Note: the PDK is modified. The flow below ran on ASAP7 with modified .lib files, in which the cells' delays, pin capacitances and power were randomly rescaled. The results are therefore not those of the original ASAP7. The other PDK files (.lef, .gds, wire RC) are unchanged.

$ cat config.mk
export PLATFORM = asap7
export DESIGN_NAME = instr_fetch_unit_flat
export DESIGN_NICKNAME = d
export VERILOG_FILES = /design/src/rtl/cpu_pkg.sv /design/src/rtl/instr_fetch_unit_if.sv /design/src/rtl/fetch_fifo.sv /design/src/rtl/instr_fetch_unit.sv /design/src/flat_wrapper.sv
export SDC_FILE = /design/constraint.sdc
export NUM_CORES = 1
export LEC_CHECK = 0
export BUFFER_PORTS_ARGS = -buffer_cell BUFx4_ASAP7_75t_R
export CORE_AREA = 0.5 0.5 23.4 23.6
export CORNER = WC
export DETAILED_ROUTE_END_ITERATION = 7
export DIE_AREA = 0 0 23.9 24.1
export PLACE_DENSITY = 0.54
export SETUP_SLACK_MARGIN = 30.0
export SYNTH_ARGS = -nofsm -noshare
export SYNTH_HDL_FRONTEND = slang
export SYNTH_SLANG_ARGS = --single-unit
export WC_NLDM_LIB_FILES = /design/modified/asap7sc7p5t_AO_RVT_SS_nldm_211120.lib /design/modified/asap7sc7p5t_INVBUF_RVT_SS_nldm_220122.lib /design/modified/asap7sc7p5t_OA_RVT_SS_nldm_211120.lib /design/modified/asap7sc7p5t_SIMPLE_RVT_SS_nldm_211120.lib /design/modified/asap7sc7p5t_SEQ_RVT_SS_nldm_220123.lib
$ cat constraint.sdc
# times in ps, capacitances in fF
create_clock -name clk -period 520 [get_ports clk]
set_input_delay 26 -clock clk [delete_from_list [all_inputs] [get_ports clk]]
set_output_delay 26 -clock clk [all_outputs]
set_load 3 [all_outputs]
$ cat src/rtl/cpu_pkg.sv
// Shared CPU definitions: canonical NOP, base opcodes, fetch-stage types.
package cpu_pkg;

   localparam logic [31:0] NOP_INSTR        = 32'h0000_0013;  // addi x0, x0, 0
   localparam logic [31:0] DEFAULT_RESET_PC = 32'h0000_0000;

   // Base opcodes, kept in step with control_unit's decoder
   localparam logic [6:0] OP_LUI    = 7'b0110111;
   localparam logic [6:0] OP_AUIPC  = 7'b0010111;
   localparam logic [6:0] OP_JAL    = 7'b1101111;
   localparam logic [6:0] OP_JALR   = 7'b1100111;
   localparam logic [6:0] OP_BRANCH = 7'b1100011;
   localparam logic [6:0] OP_LOAD   = 7'b0000011;
   localparam logic [6:0] OP_STORE  = 7'b0100011;
   localparam logic [6:0] OP_IMM    = 7'b0010011;
   localparam logic [6:0] OP_REG    = 7'b0110011;

   typedef enum logic {
      FETCH = 1'b0,
      DRAIN = 1'b1
   } fetch_state_t;

   // Word handed to decode
   typedef struct packed {
      logic [31:0] pc;
      logic [31:0] instr;
   } out_word_t;

   function automatic logic [31:0] word_align(input logic [31:0] addr);
      return {addr[31:2], 2'b00};
   endfunction

endpackage

$ cat src/rtl/instr_fetch_unit_if.sv
// Fetch-stage bus: imem request/response, EX redirect and decode handshake.
interface instr_fetch_unit_if;
   logic        imem_req_valid;
   logic        imem_req_ready;
   logic [31:0] imem_req_addr;
   logic        imem_resp_valid;
   logic [31:0] imem_resp_data;
   logic        redirect_valid;
   logic [31:0] redirect_pc;
   logic        id_ready;
   logic        if_valid;
   logic [31:0] if_pc;
   logic [31:0] if_instruction;

   // Fetch unit side
   modport master (
      output imem_req_valid, imem_req_addr,
      input  imem_req_ready, imem_resp_valid, imem_resp_data,
      input  redirect_valid, redirect_pc, id_ready,
      output if_valid, if_pc, if_instruction
   );

   // Memory / EX / decode side
   modport slave (
      input  imem_req_valid, imem_req_addr,
      output imem_req_ready, imem_resp_valid, imem_resp_data,
      output redirect_valid, redirect_pc, id_ready,
      input  if_valid, if_pc, if_instruction
   );
endinterface

$ cat src/rtl/fetch_fifo.sv
// Synchronous show-ahead FIFO with flush and occupancy count.
// Push while full is accepted only together with a pop.
module fetch_fifo #(
   parameter int WIDTH = 32,
   parameter int DEPTH = 2
) (
   input  logic                   clk,
   input  logic                   rst,
   input  logic                   flush,
   input  logic                   push,
   input  logic [WIDTH-1:0]       push_data,
   input  logic                   pop,
   output logic [WIDTH-1:0]       pop_data,
   output logic [$clog2(DEPTH):0] count
);
   localparam int AW = $clog2(DEPTH);

   logic [WIDTH-1:0] mem [DEPTH];
   logic [AW-1:0]    wr_ptr, rd_ptr;
   logic             do_push, do_pop;

   assign do_pop   = pop && (count != '0);
   assign do_push  = push && ((count != (AW+1)'(DEPTH)) || do_pop);
   assign pop_data = mem[rd_ptr];

   // Pointers and occupancy; flush empties the queue in one cycle
   always_ff @(posedge clk or posedge rst) begin
      if (rst) begin
         wr_ptr <= '0;
         rd_ptr <= '0;
         count  <= '0;
      end else if (flush) begin
         wr_ptr <= '0;
         rd_ptr <= '0;
         count  <= '0;
      end else begin
         if (do_push) wr_ptr <= wr_ptr + AW'(1);
         if (do_pop)  rd_ptr <= rd_ptr + AW'(1);
         count <= count + (AW+1)'(do_push) - (AW+1)'(do_pop);
      end
   end

   // Storage, no reset needed: entries are only read when counted
   always_ff @(posedge clk) begin
      if (do_push && !flush) mem[wr_ptr] <= push_data;
   end
endmodule

$ cat src/rtl/instr_fetch_unit.sv
// IF stage: owns the PC, issues in-order imem requests under a credit limit,
// buffers responses and presents {pc, instr} to decode. Redirects flush the
// output buffer; responses still in flight are drained and discarded.
module instr_fetch_unit
   import cpu_pkg::*;
#(
   parameter logic [31:0] RESET_PC = DEFAULT_RESET_PC,
   parameter int          DEPTH    = 2
) (
   input logic                clk,
   input logic                rst,
   instr_fetch_unit_if.master bus
);
   localparam int CW = $clog2(DEPTH) + 1;

   fetch_state_t  state, state_nxt;
   logic [31:0]   pc, pc_nxt;
   logic          req_valid, req_valid_nxt;
   logic [31:0]   req_addr, req_addr_nxt;

   logic          accept, resp_fire, ob_push, ob_pop, ob_empty, credit_ok;
   logic [CW-1:0] inflight, inflight_nxt, ob_count, buf_nxt;
   logic [31:0]   pq_head;
   out_word_t     ob_in, ob_head;

   assign accept    = req_valid && bus.imem_req_ready;
   // A response with nothing outstanding is a protocol error and is ignored
   assign resp_fire = bus.imem_resp_valid && (inflight != '0);
   assign ob_empty  = (ob_count == '0);
   assign ob_push   = resp_fire && (state == FETCH) && !bus.redirect_valid;
   assign ob_pop    = !ob_empty && bus.id_ready && !bus.redirect_valid;
   assign ob_in     = '{pc: pq_head, instr: bus.imem_resp_data};

   // Occupancy after this cycle; a new request is issued only if it still fits
   assign inflight_nxt = inflight + CW'(accept) - CW'(resp_fire);
   assign buf_nxt      = bus.redirect_valid ? '0
                         : ob_count + CW'(ob_push) - CW'(ob_pop);
   assign credit_ok    = ({1'b0, inflight_nxt} + {1'b0, buf_nxt}) < (CW+1)'(DEPTH);

   // PC of each accepted request; its depth is the in-flight count
   fetch_fifo #(.WIDTH(32), .DEPTH(DEPTH)) u_pc_queue (
      .clk       (clk),
      .rst       (rst),
      .flush     (1'b0),
      .push      (accept),
      .push_data (req_addr),
      .pop       (resp_fire),
      .pop_data  (pq_head),
      .count     (inflight)
   );

   // Words waiting for decode
   fetch_fifo #(.WIDTH($bits(out_word_t)), .DEPTH(DEPTH)) u_out_buf (
      .clk       (clk),
      .rst       (rst),
      .flush     (bus.redirect_valid),
      .push      (ob_push),
      .push_data (ob_in),
      .pop       (ob_pop),
      .pop_data  (ob_head),
      .count     (ob_count)
   );

   // FSM state, PC and registered request
   always_ff @(posedge clk or posedge rst) begin
      if (rst) begin
         state     <= FETCH;
         pc        <= RESET_PC;
         req_valid <= 1'b0;
         req_addr  <= RESET_PC;
      end else begin
         state     <= state_nxt;
         pc        <= pc_nxt;
         req_valid <= req_valid_nxt;
         req_addr  <= req_addr_nxt;
      end
   end

   // Next state: redirect wins; a stalled request is held; otherwise issue on credit
   always_comb begin
      state_nxt     = state;
      pc_nxt        = pc;
      req_valid_nxt = 1'b0;
      req_addr_nxt  = req_addr;
      if (bus.redirect_valid) begin
         pc_nxt       = word_align(bus.redirect_pc);
         state_nxt    = (inflight_nxt != '0) ? DRAIN : FETCH;
         req_addr_nxt = pc_nxt;
      end else begin
         if (accept) pc_nxt = pc + 32'd4;
         if (state == DRAIN && inflight_nxt == '0) state_nxt = FETCH;
         if (req_valid && !bus.imem_req_ready) begin
            req_valid_nxt = 1'b1;
            req_addr_nxt  = req_addr;
         end else begin
            req_valid_nxt = (state_nxt == FETCH) && credit_ok;
            req_addr_nxt  = pc_nxt;
         end
      end
   end

   assign bus.imem_req_valid = req_valid;
   assign bus.imem_req_addr  = req_addr;
   assign bus.if_valid       = !ob_empty;
   assign bus.if_pc          = ob_empty ? pc : ob_head.pc;
   assign bus.if_instruction = ob_empty ? NOP_INSTR : ob_head.instr;
endmodule

$ cat src/flat_wrapper.sv
// flat-port wrapper written by rule: the top's interface ports become plain ports
module instr_fetch_unit_flat import cpu_pkg::*;
#(
   parameter logic [31:0] RESET_PC = DEFAULT_RESET_PC,
   parameter int          DEPTH    = 2
)
  (clk, rst, bus_imem_req_valid, bus_imem_req_addr, bus_imem_req_ready, bus_imem_resp_valid, bus_imem_resp_data, bus_redirect_valid, bus_redirect_pc, bus_id_ready, bus_if_valid, bus_if_pc, bus_if_instruction);
  instr_fetch_unit_if bus_i ();
  input logic clk;
  input logic rst;
  output wire logic [$bits(bus_i.imem_req_valid)-1:0] bus_imem_req_valid;
  output wire logic [$bits(bus_i.imem_req_addr)-1:0] bus_imem_req_addr;
  input wire logic [$bits(bus_i.imem_req_ready)-1:0] bus_imem_req_ready;
  input wire logic [$bits(bus_i.imem_resp_valid)-1:0] bus_imem_resp_valid;
  input wire logic [$bits(bus_i.imem_resp_data)-1:0] bus_imem_resp_data;
  input wire logic [$bits(bus_i.redirect_valid)-1:0] bus_redirect_valid;
  input wire logic [$bits(bus_i.redirect_pc)-1:0] bus_redirect_pc;
  input wire logic [$bits(bus_i.id_ready)-1:0] bus_id_ready;
  output wire logic [$bits(bus_i.if_valid)-1:0] bus_if_valid;
  output wire logic [$bits(bus_i.if_pc)-1:0] bus_if_pc;
  output wire logic [$bits(bus_i.if_instruction)-1:0] bus_if_instruction;
  assign bus_imem_req_valid = bus_i.imem_req_valid;
  assign bus_imem_req_addr = bus_i.imem_req_addr;
  assign bus_i.imem_req_ready = bus_imem_req_ready;
  assign bus_i.imem_resp_valid = bus_imem_resp_valid;
  assign bus_i.imem_resp_data = bus_imem_resp_data;
  assign bus_i.redirect_valid = bus_redirect_valid;
  assign bus_i.redirect_pc = bus_redirect_pc;
  assign bus_i.id_ready = bus_id_ready;
  assign bus_if_valid = bus_i.if_valid;
  assign bus_if_pc = bus_i.if_pc;
  assign bus_if_instruction = bus_i.if_instruction;
  instr_fetch_unit #(.RESET_PC(RESET_PC), .DEPTH(DEPTH)) u_core (.clk(clk), .rst(rst), .bus(bus_i));
endmodule
$ cat asap7_excerpts/config.mk
# Some lines of asap7/config.mk
# The design's config.mk overrides what is set with ?=.
export DONT_USE_CELLS          = *x1p*_ASAP7* *xp*_ASAP7*
export DONT_USE_CELLS          += SDF* ICG*
export IO_PLACER_H             ?= M4
export IO_PLACER_V             ?= M5
export PLACE_DENSITY ?= 0.60
export MIN_ROUTING_LAYER       ?= M2
export MIN_CLK_ROUTING_LAYER   ?= M4
export MAX_ROUTING_LAYER       ?= M7
$ cat asap7_excerpts/tech.lef
# Some lines of asap7/lef/asap7_tech_1x_201209.lef
LAYER M2
  TYPE ROUTING ;
  DIRECTION HORIZONTAL ;
  WIDTH 0.018 ;
  PITCH 0.045 0.036 ;
END M2
LAYER M3
  TYPE ROUTING ;
  DIRECTION VERTICAL ;
  PITCH 0.036 ;
  WIDTH 0.018 ;
END M3
LAYER M4
  TYPE ROUTING ;
  DIRECTION HORIZONTAL ;
  PITCH 0.048 ;
  WIDTH 0.024 ;
END M4
LAYER M5
  TYPE ROUTING ;
  DIRECTION VERTICAL ;
  PITCH 0.048 ;
  WIDTH 0.024 ;
END M5
LAYER M6
  TYPE ROUTING ;
  DIRECTION HORIZONTAL ;
  PITCH 0.064 ;
  WIDTH 0.032 ;
END M6
LAYER M7
  TYPE ROUTING ;
  DIRECTION VERTICAL ;
  PITCH 0.064 ;
  WIDTH 0.032 ;
  TYPE ROUTING ;
  DIRECTION VERTICAL ;
END M7
# Some lines of asap7/lef/asap7sc7p5t_28_R_1x_220121a.lef
SITE asap7sc7p5t
  CLASS CORE ;
  SIZE 0.054 BY 0.270 ;
END asap7sc7p5t
$ cat asap7_excerpts/setRC.tcl
# Some lines of asap7/setRC.tcl
# kohm/um and fF/um, for estimates until the routed wires are extracted.
set_layer_rc -layer M2 -resistance 4.62311E-02 -capacitance 1.84542E-01
set_layer_rc -layer M3 -resistance 3.63251E-02 -capacitance 1.53955E-01
set_layer_rc -layer M4 -resistance 2.03083E-02 -capacitance 1.89434E-01
set_layer_rc -layer M5 -resistance 1.93005E-02 -capacitance 1.71593E-01
set_layer_rc -layer M6 -resistance 1.18619E-02 -capacitance 1.76146E-01
set_layer_rc -layer M7 -resistance 1.25311E-02 -capacitance 1.47030E-01
set_wire_rc -signal -resistance 3.23151E-02 -capacitance 1.73323E-01
set_wire_rc -clock -resistance 5.13971E-02 -capacitance 1.44549E-01
$ cat asap7_excerpts/modified/cells.lib
/* Modified .lib (not the original ASAP7 values) */
/* An excerpt, not the whole library; the values are the modified ones that the flow read. Cells:
   for some kinds of gate, the type with the most total area after synthesis (run 1). It also covers
   part of the worst setup path after layout (run 1). Delay tables are given for some arcs of that
   path, cut to the rows and columns near its slews and loads. Where several tables fit an arc's
   edges, the slowest sets its delay; tables that set no delay on this path are left out. Further
   tables are examples, with their first few index points only. All files have the units and
   conditions of the first. Everything else is left out. */
/* /design/modified/asap7sc7p5t_AO_RVT_SS_nldm_211120.lib (modified) */
library (asap7sc7p5t_AO_RVT_SS_nldm_211120) {
  delay_model : table_lookup;
  capacitive_load_unit (1,ff);
  leakage_power_unit : "1pW";
  time_unit : "1ps";
  voltage_unit : "1V";
  nom_voltage : 0.63;
  lu_table_template (delay_template_7x7_x1) {
    variable_1 : input_net_transition;
    variable_2 : total_output_net_capacitance;
  }
  power_lut_template (power_template_7x7_x1) {
    variable_1 : input_transition_time;
    variable_2 : total_output_net_capacitance;
  }
  cell (AO21x1_ASAP7_75t_R) {
    area : 0.08748;
    leakage_power () {
      value : 1308.37;
    }
    pin (Y) {
      direction : output;
      function : "(A1 * A2) + (B)";
      max_capacitance : 46.08;
      timing () {
        related_pin : "B";
        timing_sense : positive_unate;
        timing_type : combinational;
        when : "(!A1 * A2)";
        cell_fall (delay_template_7x7_x1) {
          index_1 ("20, 40, 80");
          index_2 ("0.72, 1.44");
          values ( \
            "18.1484, 20.5576", \
            "20.5958, 23.0063", \
            "24.1281, 26.7133" \
          );
        }
      }
      internal_power () {
        related_pin : "B";
        when : "(!A1 * !A2)";
        rise_power (power_template_7x7_x1) {
          index_1 ("5, 10");
          index_2 ("0.72, 1.44");
          values ( \
            "0.134585, 0.139", \
            "0.130686, 0.135272" \
          );
        }
      }
    }
    pin (A1) {
      direction : input;
      capacitance : 0.668858;
      rise_capacitance : 0.668858;
      fall_capacitance : 0.659178;
    }
    pin (A2) {
      direction : input;
      capacitance : 0.686728;
      rise_capacitance : 0.686418;
      fall_capacitance : 0.686728;
    }
    pin (B) {
      direction : input;
      capacitance : 0.687883;
      rise_capacitance : 0.682943;
      fall_capacitance : 0.687883;
    }
  }
}
/* /design/modified/asap7sc7p5t_INVBUF_RVT_SS_nldm_220122.lib (modified) */
library (asap7sc7p5t_INVBUF_RVT_SS_nldm_211120) {
  lu_table_template (delay_template_7x7_x1) {
    variable_1 : input_net_transition;
    variable_2 : total_output_net_capacitance;
  }
  cell (BUFx10_ASAP7_75t_R) {
    area : 0.20412;
    pin (Y) {
      direction : output;
      function : "A";
      max_capacitance : 368.64;
      timing () {
        related_pin : "A";
        timing_sense : positive_unate;
        timing_type : combinational;
        cell_rise (delay_template_7x7_x1) {
          index_1 ("10, 20, 40");
          index_2 ("46.08, 92.16");
          values ( \
            "39.0152, 59.4233", \
            "41.62, 62.0306", \
            "46.4374, 66.8413" \
          );
        }
      }
    }
    pin (A) {
      direction : input;
      capacitance : 1.25839;
      rise_capacitance : 1.25839;
      fall_capacitance : 1.25814;
    }
  }
  cell (BUFx2_ASAP7_75t_R) {
    area : 0.0729;
    leakage_power () {
      value : 1603.02;
    }
    pin (Y) {
      direction : output;
      function : "A";
      max_capacitance : 92.16;
    }
    pin (A) {
      direction : input;
      capacitance : 0.56728;
      rise_capacitance : 0.56728;
      fall_capacitance : 0.56714;
    }
  }
  cell (INVx1_ASAP7_75t_R) {
    area : 0.04374;
    leakage_power () {
      value : 792.017;
    }
    pin (Y) {
      direction : output;
      function : "!A";
      max_capacitance : 46.08;
      timing () {
        related_pin : "A";
        timing_sense : negative_unate;
        timing_type : combinational;
        cell_rise (delay_template_7x7_x1) {
          index_1 ("5, 10");
          index_2 ("0.72, 1.44, 2.88");
          values ( \
            "7.35266, 10.8212, 17.6702", \
            "8.66207, 12.1546, 19.0114" \
          );
        }
      }
    }
    pin (A) {
      direction : input;
      capacitance : 0.64243;
      rise_capacitance : 0.64243;
      fall_capacitance : 0.641704;
    }
  }
}
/* /design/modified/asap7sc7p5t_OA_RVT_SS_nldm_211120.lib (modified) */
library (asap7sc7p5t_OA_RVT_SS_nldm_211120) {
  lu_table_template (delay_template_7x7_x1) {
    variable_1 : input_net_transition;
    variable_2 : total_output_net_capacitance;
  }
  cell (OA21x2_ASAP7_75t_R) {
    area : 0.10206;
    leakage_power () {
      value : 2919.95;
    }
    pin (Y) {
      direction : output;
      function : "(A1 * B) + (A2 * B)";
      max_capacitance : 92.16;
      timing () {
        related_pin : "A1";
        timing_sense : positive_unate;
        timing_type : combinational;
        cell_rise (delay_template_7x7_x1) {
          index_1 ("5, 10, 20");
          index_2 ("1.44, 2.88");
          values ( \
            "22.9499, 27.3596", \
            "24.1136, 28.5293", \
            "26.7373, 31.132" \
          );
        }
      }
    }
    pin (A1) {
      direction : input;
      capacitance : 0.543785;
      rise_capacitance : 0.538831;
      fall_capacitance : 0.543785;
    }
    pin (A2) {
      direction : input;
      capacitance : 0.575499;
      rise_capacitance : 0.575499;
      fall_capacitance : 0.574674;
    }
    pin (B) {
      direction : input;
      capacitance : 0.563504;
      rise_capacitance : 0.563504;
      fall_capacitance : 0.55708;
    }
  }
}
/* /design/modified/asap7sc7p5t_SIMPLE_RVT_SS_nldm_211120.lib (modified) */
library (asap7sc7p5t_SIMPLE_RVT_SS_nldm_211120) {
  lu_table_template (delay_template_7x7_x1) {
    variable_1 : input_net_transition;
    variable_2 : total_output_net_capacitance;
  }
  power_lut_template (power_template_7x7_x1) {
    variable_1 : input_transition_time;
    variable_2 : total_output_net_capacitance;
  }
  cell (AND2x2_ASAP7_75t_R) {
    area : 0.08748;
    pin (Y) {
      direction : output;
      function : "(A * B)";
      max_capacitance : 92.16;
      timing () {
        related_pin : "A";
        timing_sense : positive_unate;
        timing_type : combinational;
        cell_fall (delay_template_7x7_x1) {
          index_1 ("40, 80");
          index_2 ("1.44, 2.88");
          values ( \
            "27.9255, 31.0498", \
            "35.9305, 39.2098" \
          );
        }
      }
    }
    pin (A) {
      direction : input;
      capacitance : 0.563845;
      rise_capacitance : 0.563845;
      fall_capacitance : 0.550814;
    }
    pin (B) {
      direction : input;
      capacitance : 0.617889;
      rise_capacitance : 0.617259;
      fall_capacitance : 0.617889;
    }
  }
  cell (AND3x1_ASAP7_75t_R) {
    area : 0.08748;
    leakage_power () {
      value : 919.758;
    }
    pin (Y) {
      direction : output;
      function : "(A * B * C)";
      max_capacitance : 46.08;
    }
    pin (A) {
      direction : input;
      capacitance : 0.691322;
      rise_capacitance : 0.689278;
      fall_capacitance : 0.691322;
    }
    pin (B) {
      direction : input;
      capacitance : 0.644028;
      rise_capacitance : 0.644028;
      fall_capacitance : 0.6325;
    }
    pin (C) {
      direction : input;
      capacitance : 0.643032;
      rise_capacitance : 0.643032;
      fall_capacitance : 0.629277;
    }
  }
  cell (NAND2x1_ASAP7_75t_R) {
    area : 0.08748;
    leakage_power () {
      value : 581.343;
    }
    pin (Y) {
      direction : output;
      function : "(!A) + (!B)";
      max_capacitance : 46.08;
      timing () {
        related_pin : "A";
        timing_sense : negative_unate;
        timing_type : combinational;
        cell_rise (delay_template_7x7_x1) {
          index_1 ("5, 10, 20");
          index_2 ("0.72, 1.44, 2.88");
          values ( \
            "12.2279, 16.1052, 23.6965", \
            "13.5711, 17.4817, 25.1044", \
            "16.461, 20.3478, 27.9708" \
          );
        }
      }
      internal_power () {
        related_pin : "B";
        rise_power (power_template_7x7_x1) {
          index_1 ("5, 10");
          index_2 ("0.72, 1.44");
          values ( \
            "0.161027, 0.166064", \
            "0.154414, 0.160721" \
          );
        }
      }
    }
    pin (A) {
      direction : input;
      capacitance : 0.786164;
      rise_capacitance : 0.786164;
      fall_capacitance : 0.758557;
    }
    pin (B) {
      direction : input;
      capacitance : 0.785777;
      rise_capacitance : 0.785699;
      fall_capacitance : 0.785777;
    }
  }
  cell (NOR2x1_ASAP7_75t_R) {
    area : 0.08748;
    leakage_power () {
      value : 1014.4;
    }
    pin (Y) {
      direction : output;
      function : "(!A * !B)";
      max_capacitance : 46.08;
      timing () {
        related_pin : "A";
        timing_sense : negative_unate;
        timing_type : combinational;
        cell_rise (delay_template_7x7_x1) {
          index_1 ("40, 80");
          index_2 ("1.44, 2.88, 5.76");
          values ( \
            "25.1177, 33.9045, 50.4603", \
            "30.5805, 41.0941, 59.4178" \
          );
        }
      }
      timing () {
        related_pin : "B";
        timing_sense : negative_unate;
        timing_type : combinational;
        cell_fall (delay_template_7x7_x1) {
          index_1 ("80, 160, 320");
          index_2 ("0.72, 1.44");
          values ( \
            "25.1045, 31.6986", \
            "34.5948, 43.5893", \
            "48.3709, 60.5746" \
          );
        }
      }
    }
    pin (A) {
      direction : input;
      capacitance : 0.836782;
      rise_capacitance : 0.812652;
      fall_capacitance : 0.836782;
    }
    pin (B) {
      direction : input;
      capacitance : 0.850532;
      rise_capacitance : 0.850532;
      fall_capacitance : 0.848999;
    }
  }
  cell (OR2x2_ASAP7_75t_R) {
    area : 0.08748;
    leakage_power () {
      value : 1256.16;
    }
    pin (Y) {
      direction : output;
      function : "(A) + (B)";
      max_capacitance : 92.16;
    }
    pin (A) {
      direction : input;
      capacitance : 0.421;
      rise_capacitance : 0.413532;
      fall_capacitance : 0.421;
    }
    pin (B) {
      direction : input;
      capacitance : 0.433271;
      rise_capacitance : 0.433271;
      fall_capacitance : 0.432375;
    }
  }
  cell (OR4x1_ASAP7_75t_R) {
    area : 0.10206;
    pin (Y) {
      direction : output;
      function : "(A) + (B) + (C) + (D)";
      max_capacitance : 46.08;
      timing () {
        related_pin : "D";
        timing_sense : positive_unate;
        timing_type : combinational;
        cell_fall (delay_template_7x7_x1) {
          index_1 ("5, 10, 20");
          index_2 ("1.44, 2.88, 5.76");
          values ( \
            "42.9612, 49.852, 61.2109", \
            "43.6695, 50.5362, 61.9083", \
            "44.8956, 51.7602, 63.1299" \
          );
        }
      }
    }
    pin (A) {
      direction : input;
      capacitance : 0.493049;
      rise_capacitance : 0.493049;
      fall_capacitance : 0.490541;
    }
    pin (B) {
      direction : input;
      capacitance : 0.453793;
      rise_capacitance : 0.448098;
      fall_capacitance : 0.453793;
    }
    pin (C) {
      direction : input;
      capacitance : 0.450209;
      rise_capacitance : 0.443173;
      fall_capacitance : 0.450209;
    }
    pin (D) {
      direction : input;
      capacitance : 0.467202;
      rise_capacitance : 0.458609;
      fall_capacitance : 0.467202;
    }
  }
  cell (TIEHIx1_ASAP7_75t_R) {
    area : 0.04374;
    leakage_power () {
      value : 1.01567;
    }
    pin (H) {
      direction : output;
      function : "1";
    }
  }
  cell (XNOR2x2_ASAP7_75t_R) {
    area : 0.16038;
    leakage_power () {
      value : 3607.96;
    }
    pin (Y) {
      direction : output;
      function : "(A * B) + (!A * !B)";
      max_capacitance : 92.16;
      timing () {
        related_pin : "A";
        timing_sense : positive_unate;
        timing_type : combinational;
        when : "B";
        cell_rise (delay_template_7x7_x1) {
          index_1 ("5, 10, 20");
          index_2 ("1.44, 2.88, 5.76");
          values ( \
            "24.8139, 29.3934, 37.3058", \
            "25.8437, 30.4248, 38.338", \
            "27.8734, 32.446, 40.3617" \
          );
        }
      }
    }
    pin (A) {
      direction : input;
      capacitance : 0.929257;
      rise_capacitance : 0.928418;
      fall_capacitance : 0.929257;
    }
    pin (B) {
      direction : input;
      capacitance : 0.884555;
      rise_capacitance : 0.884555;
      fall_capacitance : 0.796857;
    }
  }
}
/* /design/modified/asap7sc7p5t_SEQ_RVT_SS_nldm_220123.lib (modified) */
library (asap7sc7p5t_SEQ_RVT_SS_nldm_220123) {
  lu_table_template (delay_template_7x7) {
    variable_1 : input_net_transition;
    variable_2 : total_output_net_capacitance;
  }
  power_lut_template (passive_power_template_7x1) {
    variable_1 : input_transition_time;
  }
  cell (DFFASRHQNx1_ASAP7_75t_R) {
    area : 0.37908;
    pin (QN) {
      direction : output;
      function : "IQN";
      max_capacitance : 46.08;
      timing () {
        related_pin : "CLK";
        timing_sense : non_unate;
        timing_type : rising_edge;
        cell_fall (delay_template_7x7) {
          index_1 ("10, 20");
          index_2 ("2.88, 5.76");
          values ( \
            "89.8875, 107.343", \
            "93.0181, 110.481" \
          );
        }
      }
    }
    pin (CLK) {
      direction : input;
      capacitance : 0.542477;
      rise_capacitance : 0.542477;
      fall_capacitance : 0.541745;
    }
    pin (D) {
      direction : input;
      capacitance : 0.659764;
      rise_capacitance : 0.659764;
      fall_capacitance : 0.652116;
    }
    pin (RESETN) {
      direction : input;
      capacitance : 0.880031;
      rise_capacitance : 0.880031;
      fall_capacitance : 0.876332;
    }
    pin (SETN) {
      direction : input;
      capacitance : 1.28301;
      rise_capacitance : 1.28301;
      fall_capacitance : 1.28238;
    }
    ff (IQN,IQNN) {
      clear : "!SETN";
      clocked_on : "CLK";
      next_state : "!D";
      preset : "!RESETN";
    }
  }
  cell (DFFHQNx1_ASAP7_75t_R) {
    area : 0.2916;
    leakage_power () {
      value : 2077.84;
    }
    pin (QN) {
      direction : output;
      function : "IQN";
      max_capacitance : 46.08;
    }
    pin (CLK) {
      direction : input;
      capacitance : 0.558298;
      rise_capacitance : 0.558209;
      fall_capacitance : 0.558298;
      internal_power () {
        when : "(!D * !QN)";
        fall_power (passive_power_template_7x1) {
          index_1 ("5, 10, 20");
          values ( \
            "0.690492, 0.687274, 0.681006" \
          );
        }
      }
    }
    pin (D) {
      direction : input;
      capacitance : 0.655908;
      rise_capacitance : 0.655908;
      fall_capacitance : 0.648321;
    }
    ff (IQN,IQNN) {
      clocked_on : "CLK";
      next_state : "!D";
    }
  }
}
The following results are with the modified .lib, not the original.
# == Word-level counts from Yosys, hierarchy flattened ==
# Memory sizes are Yosys's and may differ from the RTL's.
# Index checks and enable logic that the tools add are counted.
# classes
addsub,14
magnitude_cmp,1
eq_ne,3
n_mux,22
bitwise,2
reduce_logical,26
# ops
op,count
32-bit 2-to-1 mux,6
32-bit by 3-bit adder with 32-bit output (second input constant),1
1-bit logical AND,14
1-bit 2-to-1 mux,14
2-bit nonzero test,5
2-bit by 1-bit adder with 2-bit output,4
2-bit by 1-bit subtractor with 2-bit output,4
2-bit != test (second input constant),3
1-bit adder (second input constant),4
2-bit zero test,2
2-bit 2-to-1 mux,2
2-bit by 2-bit adder with 3-bit output,1
1-bit zero test,3
3-bit by 2-bit < comparator with 1-bit output (second input constant),1
1-bit logical OR,2
1-bit NOT,2
# totals
regBits,74
mem_bits_rw,192
in_bits,70
memories,2
# mem_list
name,words,width,read_ports,rd_ports_with_merged_regs,write_ports,line_no,source
u_core.u_out_buf.mem,2,64,1,0,1,fetch_fifo.sv:18,logic [WIDTH-1:0] mem [DEPTH];
u_core.u_pc_queue.mem,2,32,1,0,1,fetch_fifo.sv:18,

# == Logic depth before layout (Yosys ltp) ==
# Gate-level depths: netlist (run 1).
# logic_depth
word_depth,12
mapped_depth,8
mapped_depth_nobuf,6

# == Modules after synthesis ==
# A second synthesis (run 1) with hierarchy kept.
# hier_totals
hier_cells,1583
area_unflattened_um2,198.215
# by_module_without_submodules
module,instances,cells_each,area_each_um2,seq_area_each_um2
fetch_fifo (u_core.u_out_buf),1,733,89.521,38.841
instr_fetch_unit,1,471,62.359,25.019
fetch_fifo (u_core.u_pc_queue),1,379,46.335,20.179

# == Least setup slack after synthesis (run 1) ==
# Ideal clock, no wire load.
# synth_timing
path_kind,reg-to-reg
from,register u_core.pc[8]
to,register u_core.req_addr[23] (netlist: u_core.bus.imem_req_addr[23])
t_arrival_ps,351.0
t_required_ps,491.7
setup_slack_ps,140.7
stages_incl_launch_ff,8
synth_period_minus_slack_ps,379.3
cell_sequence,DFFASRHQNx1 -> OR4x2 -> OR4x1 -> OR4x1 -> BUFx6f -> OR5x1 -> XNOR2x1 -> OA21x2
# synth_via
elab_chain_len,4
# synth_lines
item,line_no,source
start: declaration,instr_fetch_unit.sv:17,"logic [31:0] pc, pc_nxt;"
start signal: assignment,instr_fetch_unit.sv:73,pc <= pc_nxt;
32-bit by 3-bit adder with 32-bit output,instr_fetch_unit.sv:90,if (accept) pc_nxt = pc + 32'd4;
32-bit 2-to-1 mux,instr_fetch_unit.sv:90,
32-bit 2-to-1 mux,instr_fetch_unit.sv:92,if (req_valid && !bus.imem_req_ready) begin
32-bit 2-to-1 mux,instr_fetch_unit.sv:85,if (bus.redirect_valid) begin
end signal: assignment,instr_fetch_unit.sv:75,req_addr <= req_addr_nxt;
end: declaration,instr_fetch_unit.sv:19,"logic [31:0] req_addr, req_addr_nxt;"
# No other way between the ends. The select of a mux whose other input is x is not followed.
# A chain may end at the register's enable or synchronous reset.

# == Worst setup path in the final report (run 1) ==
# layout_timing
from,register u_core.u_pc_queue.count[1]
to,memory u_core.u_out_buf.mem[1][26] (netlist name)
# layout_via
elab_chain_len,8
# layout_lines
item,line_no,source
start: declaration,fetch_fifo.sv:14,output logic [$clog2(DEPTH):0] count
start signal: assignment,fetch_fifo.sv:39,count <= count + (AW+1)'(do_push) - (AW+1)'(do_pop);
2-bit nonzero test,instr_fetch_unit.sv:28,assign resp_fire = bus.imem_resp_valid && (inflight != '0);
1-bit logical AND,instr_fetch_unit.sv:28,
1-bit logical AND (2 in series),instr_fetch_unit.sv:30,assign ob_push = resp_fire && (state == FETCH) && !bus.redirect_valid;
1-bit logical AND,fetch_fifo.sv:23,assign do_push = push && ((count != (AW+1)'(DEPTH)) || do_pop);
1-bit logical AND,fetch_fifo.sv:45,if (do_push && !flush) mem[wr_ptr] <= push_data;
1-bit 2-to-1 mux,fetch_fifo.sv:45,
1-bit 2-to-1 mux (implied by the code),fetch_fifo.sv:45,
end: declaration,fetch_fifo.sv:18,
# No other way between the ends.

# == Cells and area after synthesis (run 1), for the excerpt's cell types ==
# synth_cell_usage
cell_type,count,area_um2
DFFHQNx1,192,55.987
DFFASRHQNx1,74,28.052
AO21x1,233,20.383
NAND2x1,143,12.510
OA21x2,122,12.451
NOR2x1,102,8.923
INVx1,171,7.480
BUFx2,94,6.853
AND3x1,44,3.849
AND2x2,36,3.149
XNOR2x2,19,3.047
OR2x2,19,1.662
OR4x1,10,1.021
TIEHIx1,1,0.044
other types (17),126,15.076
total,1386,180.486

# == Worst setup path after layout (run 1), arc by arc ==
# Loads are pin plus wire capacitance. Wire resistance can move a delay away from a plain table lookup.
# layout_path_start
path_kind,reg-to-reg
launch_clk_at_ps,81.2
# layout_path_arcs
cell_type,arc,edge_in_out,input_wire_delay_ps,input_transition_ps,load_cap_fF,cell_delay_ps
DFFASRHQNx1,CLK -> QN,rise -> fall,0.0,19.0,5.04,105.5
AND2x2,A -> Y,fall -> fall,0.7,71.5,0.53,32.2
OR4x1,D -> Y,fall -> fall,0.0,8.8,5.73,60.8
NOR2x1,A -> Y,fall -> rise,1.7,51.6,4.61,46.1
AND2x2,B -> Y,rise -> rise,0.3,69.3,2.11,32.0
BUFx10,A -> Y,rise -> rise,0.1,16.3,80.95,30.5
NOR2x1,B -> Y,rise -> fall,58.2,195.6,0.76,38.2
AO21x1,B -> Y,fall -> fall,0.0,39.8,0.60,20.2
BUFx2,A -> Y,fall -> fall,0.0,9.8,0.77,18.2
# layout_capture
t_arrival_ps,526.0
t_required_ps,594.3
setup_slack_ps,68.3

The following results are with the modified .lib, not the original.
==> impl_metrics.tcl, run 1 <==
set metrics [dict create \
    status "finished, final reports clean" \
    h-tree-depth 1 \
    final_cells 1922 \
    ctsRootBufferMaster "BUFx8" \
    timing.setup.tns_ps 0 \
    wl_m4_um 309 \
    globalplace.congestion 0.5437 \
    first_pass_iters 4 \
    timing.fmax_ghz 2.214 \
    grt_pass1_vias 11660 \
    synth_top_area_share 0.3102 \
    ios 168 \
    ys_seq_elements 266 \
    min_period_over_period 0.8686 \
    hpwlAfterDp_um 2715 \
    synth-async-reset-ratio 0.2782 \
    grt_max_degree 89 \
    rsz0062_at_grt "no" \
    cts_buffers 17 \
    synth_area_per_cell_um2 0.1302 \
    worst_clock_skew_ps 9.441 \
    multi_input_comb_area_um2 81.93 \
    worstSetupPathType "register to register" \
    hold_violations 0 \
    setup_viol 0 \
    arrival_ps 526 \
    synthFlopType "DFFHQNx1" \
    syn_area_um2 180.5 \
    synth_area_leader_cell "DFFHQNx1" \
    synth_most_common_cell "AO21x1" \
    ir_worst_vdd_mv 3.881 \
    drt_iter0_markers 317 \
    cp_max_fo 88 \
    ys_top_cells_by_count "AO21x1 (233), DFFHQNx1 (192), INVx1 (171)" \
    slew_violations 0 \
    avgViaCountPerCell 6.742 \
    nets 1813 \
    portBuffers 165 \
    die_w_um 23.90 \
    core-area_um2 524.2 \
    nFillCells 2661 \
    clk_pin_slew_ps 19 \
    rows 85 \
    worst_path_max_delay_cell "DFFASRHQNx1" \
    yosys_warnings 1 \
    insertedDiodeCount 0 \
    cts_tree "done" \
    dp_cells 1723 \
    clock_latency_ps 82 \
    p_per_area_nw_per_um2 12840 \
    drv_cap 0 \
    vias 12959 \
    cp.buffers_inverters 2 \
    die-area_um2 576.0 \
    regArea_um2 84.04 \
    netlist_top_cells_area "DFFHQNx1 (31%), DFFASRHQNx1 (16%), AO21x1 (11%)" \
    ys_types 31 \
    hp-class "primary input to register" \
    relSlewSlack 0.3322 \
    wl_m2_um 1843 \
    drive_gt1_frac 0.3767 \
    drc 0 \
    clock-sinks 266 \
    grt_use_total 0.08247 \
    path_cells "AND2x2 -> OR4x1 -> NOR2x1 -> AND2x2 -> BUFx10 -> NOR2x1 -> AO21x1 -> BUFx2" \
    startpoint_type "register" \
    cpLargestDelayFamily "simple AND/OR/NAND/NOR gates" \
    max_stage_delay_ps 105 \
    post-cts-setup-buffer-count 0 \
    dpl_worst_slack_ps 115.2 \
    dieHeight_um 24.10 \
    p_leak_nw 2046 \
    crit_path_end_kind "register" \
    wl_um 4035 \
    postRouteAntennaNets 0 \
    setup_ws_ps 68.32 \
    worst_pin_slew_ps 213.7 \
    grt-ovfl-total 0 \
    grt_first_pass_wirelength_um 6144 \
    m3_length_um 1805 \
    area_growth_pct 21.47 \
    cp.required_ps 594 \
    max-clock-path-buffers 3 \
    yosysSeqAreaShare 0.4656 \
    synthCells 1386 \
    wl_per_cell_um 2.099 \
    period_needed_ps 451.7 \
    start_util 0.3443 \
]
## tightest hold or removal path, cell delays in order
cell and delay (ps):
BUFx2 16, BUFx4 24, BUFx2 19, AO21x1 16
## cells by family (layout without fill, tap and decap cells)
| family | after synthesis | in the layout | synth area share |
|---|---|---|---|
| DFF | 266 | 266 | 0.4656 |
| and+or+nand+nor | 385 | 385 | 0.1899 |
| xor gates and xnor gates | 24 | 24 | 0.02165 |
| buffers and inverters | 266 | 559 | 0.08022 |
| AOI/OAI and AO/OA | 444 | 444 | 0.2423 |
| other | 1 | 74 | 0.0002423 |
## layout make-up
class	instances	area share
flip-flops and latches	266	0.3833
multi-input cells	853	0.3737
repair buffers	360	0.1434
inverters	171	0.03438
clock buffers	23	0.02587
well taps	170	0.02261
tie cells	74	0.01476
clock inverters	5	0.001995
## layer usage
metal,vias up,track usage,share of wire
M5,0,0.01407,0.019
M4,89,0.01825,0.077
M2,7160,0.2188,0.46
M1,5168,-,-
M6,0,0,0
M7,-,0,0
M3,542,0.1536,0.45
## worst paths after layout
kind                                                     startpoint                                       end  slack, ps  cells after the start
max                            u_core.u_pc_queue.count[1]$_DFF_PP0_     u_core.u_out_buf.mem[1][26]$_DFFE_PP_         68                      8
max in group asynchronous                                       rst   u_core.bus.imem_req_addr[7]$_DFFE_PP0P_        367                      5
min                                          bus_imem_resp_data[24]     u_core.u_out_buf.mem[1][24]$_DFFE_PP_          4                      4
max reg2reg                    u_core.u_pc_queue.count[1]$_DFF_PP0_     u_core.u_out_buf.mem[1][26]$_DFFE_PP_         68                      8
min in group asynchronous                                       rst                   u_core.pc[29]$_DFF_PP0_         17                      4
min reg2reg                u_core.bus.imem_req_addr[24]$_DFFE_PP0P_  u_core.bus.imem_req_addr[24]$_DFFE_PP0P_         66                      1
## repair_timing
action / in CTS / in global routing
endpoints found under the hold margin: 155 / 34
hold buffers: 148 / 23
gates resized for setup: 0 / 0
## power breakdown
group	internal [mW]	leakage, nW	total (mW)	switching [mW]
sequential	1.22	519	1.33	0.107
clock	0.315	110	0.510	0.195
combinational	0.605	1420	0.978	0.371
## stage by stage
step                power (mW)  hold slack (ps)  cell area, um2    util
CTS                      2.822         0.007321           217.6  0.4150
finish                   2.814            4.296           219.2  0.4182
floorplan                2.146            25.17           183.7       -
detailed placement       2.283            50.39           200.7  0.3828
global placement         2.277            50.24           200.7  0.3828
global route             2.887           0.1812           219.2  0.4182
## flip-flops by register name, indices dropped and copies added, names as in the netlist, 2 cells and up
register / count
u_core.pc: 32
u_core.u_pc_queue.count: 2
u_core.u_pc_queue.mem: 64
u_core.u_out_buf.mem: 128
u_core.u_out_buf.count: 2
u_core.bus.imem_req_addr: 32
## cell usage in the layout, fill, tap and decap left out, types with 2 or more instances in the layout
master / count
XNOR2x2: 19
OR2x2: 19
OR5x1: 5
INVx2: 3
NOR2x1: 102
OR4x1: 10
AO221x1: 7
BUFx16f: 14
INVx1: 168
AO21x1: 233
AOI22x1: 2
AND2x2: 36
DFFHQNx1: 192
OA211x2: 62
BUFx3: 3
NAND2x1: 143
XNOR2x1: 4
OR4x2: 4
AND3x1: 44
AOI21x1: 2
OA21x2: 122
BUFx5: 3
DFFASRHQNx1: 74
TIEHIx1: 74
NOR3x1: 2
OA22x2: 4
OR3x1: 18
BUFx4: 166
BUFx8: 4
BUFx2: 189
INVx3: 2
AO22x1: 2
BUFx4f: 2
OAI21x1: 9
No activity file was read; power rests on OpenSTA's default activity.
==> run 2: changes to the inputs <==
--- a/config.mk
+++ b/config.mk
@@ -10,6 +10,7 @@
 export CORNER = WC
 export DETAILED_ROUTE_END_ITERATION = 7
 export DIE_AREA = 0 0 23.9 24.1
+export MAX_ROUTING_LAYER = M5
 export PLACE_DENSITY = 0.54
 export SETUP_SLACK_MARGIN = 30.0
 export SYNTH_ARGS = -nofsm -noshare
The following results are with the modified .lib, not the original.
==> run 2 against run 1 <==
Design area is 1.3% higher. Total power is 1.7% higher. Combinational power is 4% higher. Via count is 0.22% higher. Critical path depth is 2 lower. Sequential share of layout area is 0.49 points lower. Flip-flop and latch count stayed put. Critical endpoint is now bus_if_pc[14]. Largest power group unchanged. Highest routed layer unchanged.
==> impl_metrics.tcl, run 2 (synthesis results as in run 1) <==
set metrics [dict create \
    insertedDiodeCount 0 \
    cts_buffers 17 \
    die_w_um 23.90 \
    placed_area_um2 200.6 \
    drt_iter0_markers 289 \
    nets 1846 \
    timing.fmax_ghz 2.244 \
    grt_first_pass_wirelength_um 6226 \
    reg2reg_depth 8 \
    fin_area_um2 222.1 \
    slew_violations 0 \
    final_cells 1957 \
    hp-class "primary input to register" \
    path_depth 6 \
    start_util 0.3443 \
    dp_cells 1722 \
    ios 168 \
    timing.setup.tns_ps 0 \
    relSlewSlack 0.2885 \
    rsz0062_at_grt "no" \
    core-area_um2 524.2 \
    cp.buffers_inverters 3 \
    p_leak_nw 2080 \
    grt_max_degree 89 \
    min_period_over_period 0.8570 \
    setup_viol 0 \
    avgViaCountPerCell 6.636 \
    hold_violations 0 \
    worst_clock_skew_ps 10.21 \
    grt-ovfl-total 0 \
    rows 85 \
    clock_latency_ps 84 \
    drc 0 \
    startpoint_type "register" \
    layout_commonest_cell "AO21x1" \
    cp_max_fo 37 \
    wl_per_cell_um 2.079 \
    multi_input_comb_area_um2 81.93 \
    hold_ws_ps 4.972 \
    ir_worst_vdd_mv 3.894 \
    postRouteAntennaNets 0 \
    worst_path_max_delay_cell "DFFASRHQNx1" \
    top_register "u_core.u_out_buf.mem" \
    dieHeight_um 24.10 \
    ctsRootBufferMaster "BUFx8" \
    regArea_um2 84.04 \
    min_path_cells 4 \
    cp.required_ps 494 \
    die-area_um2 576.0 \
    path_cells "AND2x2 -> INVx2 -> BUFx5 -> OA211x2 -> AO21x1 -> BUFx4" \
    area_growth_pct 23.03 \
    arrival_ps 420 \
    h-tree-depth 1 \
    clk_pin_slew_ps 17 \
    period_needed_ps 445.7 \
    crit_path_end_kind "primary output" \
    final_cell_mix "AO21x1 (233), BUFx2 (222), DFFHQNx1 (192), INVx1 (168), BUFx4 (165)" \
    wl_um 4069 \
    globalplace.congestion 0.5960 \
    status "finished, final reports clean" \
    p_per_area_nw_per_um2 12890 \
    drive_gt1_frac 0.3889 \
    largest_reg_flops 128 \
    max-clock-path-buffers 3 \
    cts_resized 0 \
    grt_use_total 0.1093 \
    portBuffers 165 \
    grt_pass1_vias 11768 \
    cts_tree "done" \
    first_pass_iters 3 \
    final_util 0.4236 \
    hpwlAfterDp_um 2695 \
    nFillCells 2677 \
    worst_pin_slew_ps 227.7 \
    worstSetupPathType "register to primary output" \
    cpLargestDelayFamily "buffers and inverters" \
    max_stage_delay_ps 109 \
    largestRegisters "u_core.u_out_buf.mem (128), u_core.u_pc_queue.mem (64)" \
    vias 12987 \
    drv_cap 0 \
    clock-sinks 266 \
]
[run 2: changes by cell type in the layout (fill, tap and decap cells not counted), sizes merged]
| cell | delta |
|---|---|
| BUF | +34 |
| CKINVDC | +1 |
[run 2: timing repair]
| action | in CTS | in global routing |
|---|---|---|
| setup buffers | 0 | 0 |
| endpoints found under the hold margin | 155 | 0 |
| endpoints found under the setup margin | 0 | 0 |
| hold buffers | 205 | 0 |
[run 2: area by class of cell]
class	count	share of cell area
Sequential cell	266	0.3785
Tie cell	74	0.01458
Multi-Input combinational cell	853	0.3689
Clock inverter	6	0.003480
Clock buffer	24	0.02574
Timing Repair Buffer	393	0.1525
Inverter	171	0.03395
Tap cell	170	0.02232
[run 2: report_power, final]
| group | internal, mW | switching, mW | leakage, nW |
|---|---|---|---|
| logic | 0.638 | 0.379 | 1450 |
| registers | 1.22 | 0.106 | 519 |
| clock network | 0.318 | 0.200 | 113 |
[run 2: final timing paths]
| check | start | end | slack, ps |
|---|---|---|---|
| worst max register to register | u_core.u_pc_queue.count[0]$_DFF_PP0_ | u_core.u_out_buf.mem[1][8]$_DFFE_PP_ | 89 |
| worst max-delay path | u_core.u_out_buf.count[0]$_DFF_PP0_ | bus_if_pc[14] | 74 |
| max in group asynchronous | rst | u_core.bus.imem_req_addr[8]$_DFFE_PP0P_ | 363 |
| worst min-delay path | bus_id_ready | u_core.u_out_buf.rd_ptr$_DFFE_PP0P_ | 5 |
| min in group asynchronous | rst | u_core.bus.imem_req_addr[29]$_DFFE_PP0P_ | 18 |
| worst min register to register | u_core.bus.imem_req_addr[20]$_DFFE_PP0P_ | u_core.bus.imem_req_addr[20]$_DFFE_PP0P_ | 67 |
[run 2: stage by stage]
stage,power [mW],setup slack [ps]
finish,2.862,74.34
CTS,2.871,69.09
global placement,2.277,117.6
global route,2.937,54.40
floorplan,2.146,140.7
detailed placement,2.283,114.6
[run 2: per-layer routing]
metal / up-vias / track usage / wire, um
M7: - / - / 0
M6: 0 / - / 0
M5: 0 / 0.01497 / 89
M4: 98 / 0.01444 / 271
M3: 542 / 0.1582 / 1810
M2: 7110 / 0.2248 / 1898
M1: 5237 / - / -
[run 2: tightest hold or removal path, stage by stage]
cell and delay, ps:
BUFx2 16, BUFx4 30, AO21x1 17, AND3x1 15
==> run 3: changes to the inputs <==
--- a/config.mk
+++ b/config.mk
@@ -5,13 +5,14 @@
 export SDC_FILE = /design/constraint.sdc
 export NUM_CORES = 1
 export LEC_CHECK = 0
+export ABC_AREA = 1
 export BUFFER_PORTS_ARGS = -buffer_cell BUFx4_ASAP7_75t_R
-export CORE_AREA = 0.5 0.5 23.4 23.6
+export CORE_AREA = 0.5 0.5 19 19.2
 export CORNER = WC
 export DETAILED_ROUTE_END_ITERATION = 7
-export DIE_AREA = 0 0 23.9 24.1
+export DIE_AREA = 0 0 19.5 19.7
 export MAX_ROUTING_LAYER = M5
-export PLACE_DENSITY = 0.54
+export PLACE_DENSITY = 0.77
 export SETUP_SLACK_MARGIN = 30.0
 export SYNTH_ARGS = -nofsm -noshare
 export SYNTH_HDL_FRONTEND = slang
The following results are with the modified .lib, not the original.
==> run 3 against run 2 <==
The run now ends with slew limit unresolved. Register-to-register slack got worse by 4 ps. Setup slack got worse by 24 ps. Via count grew 4.3%. Hold slack got worse by 0.77 ps. Non-clock buffer count is 59 lower. Die area down 33%. Combinational power grew 14%. Cell count fell by 1.1%. Synthesized area is 2.7% higher. Largest power group unchanged.
==> impl_metrics.tcl, run 3 <==
set metrics [dict create \
    wl_um 3988 \
    first_pass_iters 4 \
    timing.fmax_ghz 2.130 \
    synth_most_common_cell "AO21x1" \
    r2r-end "u_core.u_out_buf.mem[0][2]$_DFFE_PP_" \
    max-clock-path-buffers 3 \
    area_growth_pct 20.08 \
    clock_latency_ps 89 \
    p_int_mw 2.231 \
    cp_max_fo 63 \
    rsz0062_at_grt "no" \
    syn_area_um2 185.3 \
    wl_per_cell_um 2.060 \
    swShare 0.2555 \
    clk_pin_slew_ps 16 \
    arrival_ps 443 \
    worst_path_max_delay_cell "DFFASRHQNx1" \
    rows 69 \
    synth_area_leader_cell "DFFHQNx1" \
    violations "slew limit" \
    start_util 0.5401 \
    vias 13545 \
    worst_clock_skew_ps 7.457 \
    path_cells "NAND2x1 -> BUFx3 -> OA21x2 -> OA21x2 -> BUFx4" \
    final_cell_mix "AO21x1 (300), DFFHQNx1 (192), INVx1 (181), BUFx2 (173), BUFx4 (172)" \
    reg2reg_depth 6 \
    drv_cap 0 \
    grt_use_total 0.1633 \
    grt_max_degree 98 \
    clock-sinks 266 \
    die-area_um2 384.2 \
    yosysSeqAreaShare 0.4536 \
    cp.required_ps 494 \
    crit_path_end_kind "primary output" \
    dieHeight_um 19.70 \
    hp-class "primary input to register" \
    grt_pass1_vias 12593 \
    yosys_warnings 1 \
    finalPower_mw 2.999 \
    drive_gt1_frac 0.3526 \
    hp-start "bus_imem_req_ready" \
    layout_commonest_cell "AO21x1" \
    worst_pin_slew_ps 326.1 \
    post-cts-setup-buffer-count 0 \
    drc 0 \
    h-tree-depth 2 \
    hpwlAfterDp_um 2520 \
    ys_types 44 \
    synthFlopType "DFFHQNx1" \
    ctsRootBufferMaster "BUFx4" \
    globalplace.congestion 0.6186 \
    grt_first_pass_wirelength_um 6314 \
    status "complete, but fails checks" \
    startpoint_type "register" \
    synth-async-reset-ratio 0.2782 \
    max_stage_delay_ps 92 \
    grt-ovfl-total 0 \
    cts_resized 0 \
    slew_violations 23 \
    setup_ws_ps 50.53 \
    cts_tree "done" \
    nets 1844 \
    fin_area_um2 222.5 \
    synthCells 1424 \
    core-area_um2 343.1 \
    ios 168 \
    cp-endpoint "bus_if_instruction[2]" \
    timing.rr.start "u_core.u_pc_queue.count[0]$_DFF_PP0_" \
    timing.setup.tns_ps 0 \
    setup_viol 0 \
    synth_area_per_cell_um2 0.1301 \
    p_clk_frac 0.183 \
    largest_reg_flops 128 \
    worstSetupPathType "register to primary output" \
    largestRegisters "u_core.u_out_buf.mem (128), u_core.u_pc_queue.mem (64)" \
    insertedDiodeCount 0 \
    critPathLaunch "u_core.u_out_buf.count[0]$_DFF_PP0_" \
    final_cells 1936 \
    cts_buffers 34 \
    period_needed_ps 469.5 \
    avgViaCountPerCell 6.996 \
    p_leak_nw 2077 \
    die_w_um 19.50 \
    power.switching_uw 766.2 \
    postRouteAntennaNets 0 \
    netlist_top_cells_area "DFFHQNx1 (30%), DFFASRHQNx1 (15%), AO21x1 (14%)" \
    synth_top_area_share 0.3022 \
    final_util 0.6486 \
    critPathMostFrequentCell "OA21x2" \
    ys_seq_elements 266 \
    min_period_over_period 0.9028 \
    ys_top_cells_by_count "AO21x1 (300), DFFHQNx1 (192), INVx1 (185)" \
    combPwrFrac 0.385 \
    p_seq_frac 0.431 \
    dp_cells 1728 \
    hold_ws_ps 4.200 \
    dpl_worst_slack_ps 132.5 \
    p_per_area_nw_per_um2 13480 \
    r2r_setup_slack_ps 86 \
    drt_iter0_markers 305 \
    relSlewSlack -0.01915 \
    hold_violations 0 \
    ir_worst_vdd_mv 3.878 \
    placed_area_um2 204.0 \
    top_register "u_core.u_out_buf.mem" \
    nFillCells 1744 \
    portBuffers 165 \
]
## run 3: changes by cell type after synthesis, sizes merged, moves of 26 or more
cell   previous run  this run
NAND2           143        20
AO21            233       303
OA211            62         1
NOR2            102       159
AND2             36        88
OA21            122        70
AND3             44        83
INV             171       197
OAI21             9        35
## run 3: critical path, delay by kind of cell (launching register included)
| family | cells | cell delay [ps] |
|---|---|---|
| DFF | 1 | 92 |
| buffers and inverters | 2 | 108 |
| and+or+nand+nor | 1 | 40 |
| AOI/OAI and AO/OA | 2 | 72 |
## run 3: worst min-delay path by stage
stage | to | slack (ps) | cells past startpoint
2_1_floorplan | u_core.pc[14]$_DFF_PP0_ | 23 | 2
3_3_place_gp | u_core.pc[13]$_DFF_PP0_ | 50 | 3
3_5_place_dp | u_core.pc[14]$_DFF_PP0_ | 50 | 3
4_1_cts | u_core.pc[1]$_DFF_PP0_ | 0.2 | 3
5_1_grt | u_core.pc[27]$_DFF_PP0_ | 0.2 | 5
6_report | u_core.state$_DFF_PP0_ | 4 | 5
## run 3: layer usage
layer	up-vias	GRT usage	wire [um]
M1	5272	-	-
M2	7301	0.3065	1521
M3	852	0.2581	1932
M4	120	0.02276	426
M5	0	0.02422	108
M6	0	-	0
M7	-	-	0
## run 3: timing repair
item                       CTS  global route
hold endpoints to repair   136             0
setup endpoints to repair    0             0
hold buffers               148             0
## run 3: power groups by stage
stage / sequential (mW) / combinational, mW / clock [mW]
2_1_floorplan: 1.30 / 0.936 / 0
3_3_place_gp: 1.31 / 1.12 / 0
3_5_place_dp: 1.31 / 1.12 / 0
4_1_cts: 1.29 / 1.15 / 0.551
5_1_grt: 1.30 / 1.19 / 0.568
6_report: 1.29 / 1.16 / 0.550
## run 3: logic make-up (layout without fill, tap and decap cells)
group           count (synthesis)  count (layout)  synth area share
simple gates                  371             371            0.1836
other cells                     1              74         0.0002361
flops                         266             266            0.4536
buf+inv                       290             591           0.08743
compound gates                484             484            0.2646
xor+xnor                       12              12           0.01062
## run 3: cell type report
class	count	area, um2	area share
Tap cell	138	4.024	0.01809
Clock buffer	55	7.407	0.03329
Sequential cell	266	84.04	0.3777
Multi-Input combinational cell	867	85.00	0.3820
Inverter	197	8.981	0.04037
Timing Repair Buffer	334	29.50	0.1326
Tie cell	74	3.237	0.01455
Clock inverter	5	0.3062	0.001376
